`config.mk`:
```
export PLATFORM = asap7
export DESIGN_NAME = fulladder_4b
export DESIGN_NICKNAME = d
export VERILOG_FILES = /design/src/rtl/fulladder_4b.sv
export SDC_FILE = /design/constraint.sdc
export NUM_CORES = 1
export LEC_CHECK = 0
export ABC_AREA = 1
export BUFFER_PORTS_ARGS = -buffer_cell BUFx2_ASAP7_75t_R
export CORE_AREA = 3 3 7.1 7.3
export CORNER = BC
export CTS_CLUSTER_DIAMETER = 8
export DETAILED_ROUTE_END_ITERATION = 7
export DIE_AREA = 0 0 10.1 10.3
export GPL_TIMING_DRIVEN = 0
export PLACE_DENSITY = 0.62
export SLEW_MARGIN = 20
export SYNTH_ARGS = -nofsm -noshare
export SYNTH_HDL_FRONTEND = slang
export SYNTH_HIERARCHICAL = 1
export SYNTH_MINIMUM_KEEP_SIZE = 0
export SYNTH_SLANG_ARGS = --single-unit
export TNS_END_PERCENT = 10
```
`constraint.sdc`:
```
# times in ps, capacitances in fF
create_clock -name clk -period 210 [get_ports clk]
set_input_delay 42 -clock clk [delete_from_list [all_inputs] [get_ports clk]]
set_output_delay 42 -clock clk [all_outputs]
set_load 3 [all_outputs]
```
`src/rtl/fulladder_4b.sv`:
```
// fulladder_4b: 4-bit ripple-carry adder built from four 1-bit full-adder
// cells, with sum, carry-out and signed overflow registered on the clock.
// One-cycle latency, one addition per clock, no enable or handshake.

// Single 1-bit full-adder cell; one instance per bit of the ripple chain.
module fa_cell (
    input  logic a,
    input  logic b,
    input  logic ci,
    output logic s,
    output logic co
);
    logic p;

    // Propagate term is shared by the sum and the carry.
    assign p  = a ^ b;
    assign s  = p ^ ci;
    assign co = (a & b) | (ci & p);
endmodule

module fulladder_4b (
    input  logic       clk,
    input  logic       rst,
    input  logic [3:0] a,
    input  logic [3:0] b,
    input  logic       cin,
    output logic [3:0] sum,
    output logic       carry,
    output logic       overflow
);
    typedef struct packed {
        logic       carry;
        logic       overflow;
        logic [3:0] sum;
    } res_t;

    // c[i] is the carry into bit i; c[4] is the carry out of the top bit.
    logic [4:0] c;
    logic [3:0] s;
    res_t       res_next;
    res_t       res_q;

    assign c[0] = cin;

    // Ripple chain: each cell's carry-out feeds the next cell's carry-in.
    fa_cell u_cell [3:0] (
        .a  (a),
        .b  (b),
        .ci (c[3:0]),
        .s  (s),
        .co (c[4:1])
    );

    // Signed overflow: the carry into the sign bit disagrees with the carry out of it.
    always_comb begin
        res_next          = '0;
        res_next.sum      = s;
        res_next.carry    = c[4];
        res_next.overflow = c[3] ^ c[4];
    end

    // Result register; reset clears all outputs immediately, without a clock.
    always_ff @(posedge clk or posedge rst) begin
        if (rst) res_q <= '0;
        else     res_q <= res_next;
    end

    assign sum      = res_q.sum;
    assign carry    = res_q.carry;
    assign overflow = res_q.overflow;
endmodule

```
==> results of run 1 <==
path summary, 6_finish.rpt:
kind                       cells past startpoint                 end  start  slack (ps)
max                                            9    sum[3]$_DFF_PP0_   b[0]          19
min                                            2  overflow$_DFF_PP0_    rst          20
max in group asynchronous                      2    sum[0]$_DFF_PP0_    rst         179
min in group clk                               3    sum[0]$_DFF_PP0_    cin          38
power by group through the flow:
stage               Combinational [mW]  Clock (mW)  Sequential [mW]
floorplan                       0.0294           0           0.0496
global placement                0.0457           0           0.0497
detailed placement              0.0460           0           0.0499
CTS                             0.0460      0.0332           0.0493
global route                    0.0476      0.0353           0.0494
finish                          0.0448      0.0329           0.0492
sequential cells by signal (all words and copies together), names as in the netlist:
register,count
carry,1
overflow,1
sum,4
placed cells by master, fill, tap and decap left out, drive strengths merged:
| cell | instances |
|---|---|
| TIEHI | 6 |
| XOR2 | 1 |
| BUF | 19 |
| FA | 4 |
| INV | 15 |
| DFFASRHQN | 6 |
worst max-delay path, delay by kind of cell:
kind	cells	cell delay (ps)
fa+ha+maj	4	112
buf+inv	5	48
area by class of cell:
| class | instances | area (um2) |
|---|---|---|
| clock buffers | 3 | 0.219 |
| fillers | 93 | 9.72 |
| inverters | 15 | 0.889 |
| multi-input cells | 5 | 0.991 |
| flip-flops and latches | 6 | 2.27 |
| well taps | 30 | 0.875 |
| tie cells | 6 | 0.262 |
| repair buffers | 16 | 1.17 |
kinds of logic (layout without fill, tap and decap cells):
kind of cell	after synthesis	after routing	share of synthesized area, %
DFF	6	6	54.2
adders and majority gates	4	4	19.4
other	1	6	1.04
xor gates and xnor gates	1	1	4.17
buffers and inverters	15	34	21.2
per-layer routing:
layer  track usage [%]  routed length [um]
M2                1.25                  19
M3                1.70                  30
M4                1.26                  20
M5                2.09                  19
M6                   0                   0
M7                   0                   0
==> run metrics, run 1 <==
Data required, critical path=222 ps; Area Overhead vs Synth=59.0%; # IOs=17; CTS Sinks=6; die area=104 um2; DIE HEIGHT=10.3 um; core area=16.4 um2; CP Data Arrival Time=203 ps; Vias/cell=3.02; Power, Total=0.127 mW; FMAX=5240 MHz; placed cell area=6.46 um2; RSZ-0062 raised after global routing=no; grt ovf=0; synth top area cells=DFFASRHQNx1, FAx1, INVx3; relative slew slack=85.2%; Critical Path Source Type=primary input; Yosys top cell area share=54.2%; Post-CTS Resized=0; Hold Fails Final Rpt=0; Post-Synthesis Cells=27; power share of the clock group=25.9%; total number of vias=245; critical-path cell list=BUFx2 > FAx1 > INVx3 > FAx1 > INVx3 > FAx1 > INVx3 > FAx1 > INVx3; global-route wire length before repair=140 um; Comb pwr share=35.3%; net load switching power=0.0417 mW; antenna viol nets, final=0; clock buffer depth=2; Lkg Pwr=2.79 nW; Final WS setup=19.2 ps; Synth cell types=6; Final Critical Period=191 ps; most frequent cells after synthesis=INVx3, INVx1, DFFASRHQNx1; ys flop type=DFFASRHQNx1; critical path's slowest cell=FAx1; switch share=32.8%; status=completed; Root Buffer=BUFx2; post-synth top area cell=DFFASRHQNx1; final WL=89 um; TritonCTS clock tree=done; WHS=20.3 ps; Flop pwr share=38.8%; worst slack at placement=-9.08 ps; fin nets=68; Max-Cap Viols=0; Post-synth ARST share=100%; setup_tns=0 ps; CTS Hold Bufs=0; Pwr Density=19000 mW/mm2; Non-Filler Instances=81; gpl congestion=0.435; DR WL/cell=1.10 um; slowest stage delay, CP=45 ps; Final setup violation count=0; Critical Path Sink Type=register; Tcrit/Tclk final=90.9%; worst-margin pin slew=47.2 ps; TritonCTS Buffers=3; register area share after synthesis=54.2%; DP HPWL=89.3 um; row cnt=15; mapped cell area=4.20 um2; Internal=0.0852 mW; ant diodes=0; CTS clk-pin slew, worst paths=9 ps; Starting Density=25.6%; Total GRT Usage=1.21%; vias in the first global route=287; IR drop worst, VDD=3.66 mV; Placed Instances=78; yosys warns=36; final core occ=40.7%; Die Wd=10.1 um; Avg Cell Area, Syn=0.156 um2; post-CTS setup buffers=0; 1st-iter DRT viols=5; CP Max Fanout=2; critical path class=primary input to register; Residual DRC=0; Synth Register Bits=6; Design Area, Final=6.68 um2; first drt pass iteration count=2; share of cells above drive strength 1=52.9%; top-count cell post-synth=INVx3; CTS H-tree lvls=1; max-slew violation count=0; pin count of the biggest net entering global routing=7; IO Port Bufs=16; Hold Path Class=primary input to asynchronous set/reset pin
(Power assumes the default switching activity.)
==> inputs of run 2 (changes only) <==
--- a/config.mk
+++ b/config.mk
@@ -6,14 +6,14 @@
 export NUM_CORES = 1
 export LEC_CHECK = 0
 export ABC_AREA = 1
-export BUFFER_PORTS_ARGS = -buffer_cell BUFx2_ASAP7_75t_R
+export BUFFER_PORTS_ARGS = -buffer_cell BUFx4_ASAP7_75t_R
 export CORE_AREA = 3 3 7.1 7.3
 export CORNER = BC
 export CTS_CLUSTER_DIAMETER = 8
 export DETAILED_ROUTE_END_ITERATION = 7
 export DIE_AREA = 0 0 10.1 10.3
 export GPL_TIMING_DRIVEN = 0
-export PLACE_DENSITY = 0.62
+export PLACE_DENSITY = 0.64
 export SLEW_MARGIN = 20
 export SYNTH_ARGS = -nofsm -noshare
 export SYNTH_HDL_FRONTEND = slang
==> constraint.sdc (replaced) <==
# times in ps, capacitances in fF
create_clock -name clk -period 163 [get_ports clk]
set_input_delay 32.6 -clock clk [delete_from_list [all_inputs] [get_ports clk]]
set_output_delay 32.6 -clock clk [all_outputs]
set_load 3 [all_outputs]
==> run 2 against run 1 <==
Against the previous run:
- the run now ends with setup timing unresolved
- via count shrank 2.9%
- core utilization grew 4.7 points
- power grew 39%
- cell area grew 12%
- combinational power grew 58%
- flip-flop and latch count is the same
- sequential power grew 29%
- largest cell class unchanged
==> run metrics, run 2 (synthesis gave the netlist of run 1 again) <==
failing checks=setup timing; grt ovf=0; Die Wd=10.1 um; Lkg Pwr=3.63 nW; vias in the first global route=312; first drt pass iteration count=2; Data required, critical path=174 ps; IO Port Bufs=16; most frequent cells in the layout=BUFx4, INVx3, INVx1; fin nets=69; ant diodes=0; CP Data Arrival Time=187 ps; CP Max Fanout=2; Max-Cap Viols=0; max-slew violation count=0; Tcrit/Tclk final=108%; gpl congestion=0.447; DP HPWL=88.6 um; Vias/cell=2.90; IR drop worst, VDD=4.65 mV; most frequent standard cell in the layout excluding fill and tap cells=BUFx4; Final WS setup=-13.1 ps; share of cells above drive strength 1=53.8%; Starting Density=25.6%; core area=16.4 um2; row cnt=15; worst-margin pin slew=48.1 ps; Area Overhead vs Synth=77.4%; Critical Path Sink Type=register; TritonCTS Buffers=3; total number of vias=238; TritonCTS clock tree=done; CTS H-tree lvls=1; FMAX=5680 MHz; # IOs=17; Final Critical Period=176 ps; 1st-iter DRT viols=5; CTS Sinks=6; pin count of the biggest net entering global routing=7; DIE HEIGHT=10.3 um; Power, Total=0.176 mW; CTS Hold Bufs=0; Residual DRC=0; Total GRT Usage=1.27%; Final setup violation count=2; final WL=85 um; Hold Fails Final Rpt=0; global-route wire length before repair=146 um; Largest register FFs=4; RSZ-0062 raised after global routing=yes; WHS=17.2 ps; critical path class=primary input to register; Critical Path Source Type=primary input; Root Buffer=BUFx2; die area=104 um2; Pwr Density=23600 mW/mm2; clock buffer depth=2; status=finished, violations left; CTS clk-pin slew, worst paths=8 ps; DR WL/cell=1.04 um; antenna viol nets, final=0; Hold Path Class=primary input to asynchronous set/reset pin; relative slew slack=85.0%
run 2: what timing repair did:
action,4_1_cts,5_1_grt
setup buffers,1,0
cloned,0,0
hold endpoints to repair,0,0
pin swaps,4,4
resized for setup,5,1
setup endpoints to repair,2,2
run 2: report_power, final:
part,switching (mW),internal [mW],leakage (nW)
registers,0.00269,0.0607,0.715
logic,0.0335,0.0372,2.78
clock network,0.0173,0.0243,0.130
run 2: per-layer routing:
layer | GRT usage, % | wire [um] | vias to the layer above
M2 | 1.62 | 16 | 112
M4 | 1.69 | 27 | 8
M5 | 2.20 | 17 | 0
M6 | 0 | 0 | 0
M1 | - | - | 99
M7 | 0 | 0 | -
M3 | 1.22 | 23 | 19
run 2: area by class of cell:
class / count / area, um2
Timing Repair Buffer: 17 / 1.94
Multi-Input combinational cell: 5 / 0.991
Clock buffer: 3 / 0.219
Sequential cell: 6 / 2.27
Tie cell: 6 / 0.262
Inverter: 15 / 0.889
Fill cell: 100 / 8.95
Tap cell: 30 / 0.875
run 2: critical path: stages:
cell and delay (ps):
BUFx12f 10, FAx1 22, INVx3 8, FAx1 22, INVx3 8, FAx1 22
INVx3 10, FAx1 45, INVx3 8
run 2: final timing paths:
kind | startpoint | to | slack [ps] | depth (start not counted)
max | b[0] | sum[3]$_DFF_PP0_ | -13 | 9
min | rst | sum[1]$_DFF_PP0_ | 17 | 2
max in group asynchronous | rst | sum[3]$_DFF_PP0_ | 136 | 2
min in group clk | a[0] | sum[0]$_DFF_PP0_ | 27 | 3
run 2: through the flow:
step / instances / worst slack (ps) / TNS [ps] / instance area (um2) / utilization [%]
6_report: 82 / -13.1 / -15.5 / 7.45 / 45.4
5_1_grt: 82 / -19.5 / -28.6 / 7.45 / 45.4
4_1_cts: 82 / -17.5 / -21.9 / 7.33 / 44.7
3_5_place_dp: 78 / -50.2 / -122 / 6.93 / 42.2
3_3_place_gp: 78 / -49.7 / -123 / 6.93 / 42.2
2_1_floorplan: 32 / -25.7 / -39.8 / 4.42 / -
==> inputs of run 3 (changes only) <==
--- a/config.mk
+++ b/config.mk
@@ -17,7 +17,5 @@
 export SLEW_MARGIN = 20
 export SYNTH_ARGS = -nofsm -noshare
 export SYNTH_HDL_FRONTEND = slang
-export SYNTH_HIERARCHICAL = 1
-export SYNTH_MINIMUM_KEEP_SIZE = 0
 export SYNTH_SLANG_ARGS = --single-unit
 export TNS_END_PERCENT = 10
==> run 3 against run 2 <==
Against the previous run:
- the run now ends clean
- synthesized area rose by 0.36%
- synthesized cell count is 7.4% higher
- routed wire length is 5.9% higher
- clock power about the same
- largest cell class unchanged
==> run metrics, run 3 <==
Final Critical Period=155 ps; top-count cell post-synth=INVx1; Root Buffer=BUFx2; synth top area cells=DFFASRHQNx1, FAx1, INVx1; Residual DRC=0; 1st-iter DRT viols=8; Starting Density=25.7%; Total GRT Usage=1.21%; Data required, critical path=173 ps; Power, Total=0.162 mW; Avg Cell Area, Syn=0.145 um2; vias in the first global route=308; RSZ-0062 raised after global routing=no; CP Max Fanout=2; Area Overhead vs Synth=75.1%; Hold Fails Final Rpt=0; Final setup violation count=0; Yosys top cell area share=54.0%; CTS H-tree lvls=1; FMAX=6440 MHz; most frequent cells after synthesis=INVx1, DFFASRHQNx1, FAx1; final WL=90 um; clock buffer depth=2; status=completed; most frequent cells in the layout=BUFx4, INVx1, DFFASRHQNx1, TIEHIx1, FAx1; gpl congestion=0.451; Tcrit/Tclk final=95.2%; register area share after synthesis=54.0%; Max-Cap Viols=0; TritonCTS Buffers=3; Synth Register Bits=6; critical-path cell list=BUFx4f > FAx1 > INVx1 > FAx1 > FAx1 > INVx2 > FAx1; DIE HEIGHT=10.3 um; grt ovf=0; most used cell, CP=FAx1; CP startpoint=a[0]; mapped cell area=4.21 um2; yosys warns=1; row cnt=15; Largest register FFs=4; slowest stage delay, CP=30 ps; global-route wire length before repair=138 um; first drt pass iteration count=2; IR drop worst, VDD=3.74 mV; DP HPWL=89.3 um; worst-margin pin slew=40.6 ps; fin nets=72; Die Wd=10.1 um; CTS clk-pin slew, worst paths=8 ps; Hold Path Class=primary input to asynchronous set/reset pin; TritonCTS clock tree=done; post-synth top area cell=DFFASRHQNx1; Post-Synthesis Cells=29; most frequent standard cell in the layout excluding fill and tap cells=BUFx4; total number of vias=252; die area=104 um2; Filler cells=95; Top Family by Delay on Critical Path=adder cells; share of cells above drive strength 1=45.5%; placed cell area=6.94 um2; max-slew violation count=0; Critical Path Sink Type=register; DR WL/cell=1.06 um; IO Port Bufs=16; Synth cell types=7; Design Area, Final=7.38 um2; relative slew slack=87.3%; core area=16.4 um2; CP bufs+invs=3; antenna viol nets, final=0; CTS Sinks=6; Critical Path Source Type=primary input; CP Data Arrival Time=165 ps; pin count of the biggest net entering global routing=7; Vias/cell=2.96; ys flop type=DFFASRHQNx1; critical path's slowest cell=FAx1; ant diodes=0; Pwr Density=22000 mW/mm2; # IOs=17; Lkg Pwr=3.28 nW; Post-synth ARST share=100%; critical path class=primary input to register
-- run 3: cell types whose count changed after synthesis --
cell,before,now
XOR2x1,1,0
NOR2x2,0,1
INVx3,8,0
AOI21x1,0,2
INVx2,0,3
INVx1,7,12
-- run 3: area by class of cell --
class	instances	area (um2)	share of cell area, %
repair buffers	18	1.85	25.1
clock buffers	3	0.219	2.96
multi-input cells	7	1.20	16.2
well taps	30	0.875	11.9
flip-flops and latches	6	2.27	30.8
tie cells	6	0.262	3.56
inverters	15	0.700	9.49
-- run 3: path summary, 6_finish.rpt --
| kind | end | cells past startpoint |
|---|---|---|
| max in group asynchronous | sum[0]$_DFF_PP0_ | 2 |
| min | sum[3]$_DFF_PP0_ | 2 |
| min in group clk | sum[0]$_DFF_PP0_ | 3 |
| max | sum[3]$_DFF_PP0_ | 7 |
-- run 3: stage by stage --
step | worst slack [ps] | TNS [ps] | hold WS, ps | cells | utilization [%]
detailed placement | -29.4 | -55.6 | 47.2 | 80 | 42.3
finish | 7.79 | 0 | 16.8 | 85 | 45.0
floorplan | -0.909 | -0.909 | 30.2 | 34 | -
global placement | -25.9 | -48.8 | 47.2 | 80 | 42.3
global route | 3.36 | 0 | 16.1 | 85 | 45.0
CTS | 1.41 | 0 | 16.7 | 84 | 44.2
-- run 3: what timing repair did --
item | 4_1_cts | 5_1_grt
pin swaps | 1 | 4
setup endpoints to repair | 1 | 1
resized for setup | 0 | 3
setup buffers | 1 | 1
hold buffers | 0 | 0
-- run 3: cell families after synthesis --
logic type | after synthesis | synth area share [%]
DFF | 6 | 54.0
AOI/OAI and AO/OA | 2 | 5.54
and+or+nand+nor | 1 | 3.46
other | 1 | 1.04
adders and majority gates | 4 | 19.4
buffers and inverters | 15 | 16.6
-- run 3: metal layers --
layer | vias up | GRT usage (%) | wire (um)
M7 | - | 0 | 0
M6 | 0 | 0 | 0
M5 | 0 | 2.17 | 14
M4 | 9 | 1.77 | 32
M3 | 20 | 0.993 | 19
M2 | 112 | 1.58 | 23
M1 | 111 | - | -
-- run 3: power breakdown --
| part | switching (mW) | total [mW] | internal (mW) | leakage [nW] |
|---|---|---|---|---|
| Combinational | 0.0286 | 0.0596 | 0.0310 | 2.44 |
| Clock | 0.0175 | 0.0418 | 0.0243 | 0.130 |
| Sequential | 0.00231 | 0.0607 | 0.0584 | 0.711 |
| Total | 0.0484 | 0.162 | 0.114 | 3.28 |
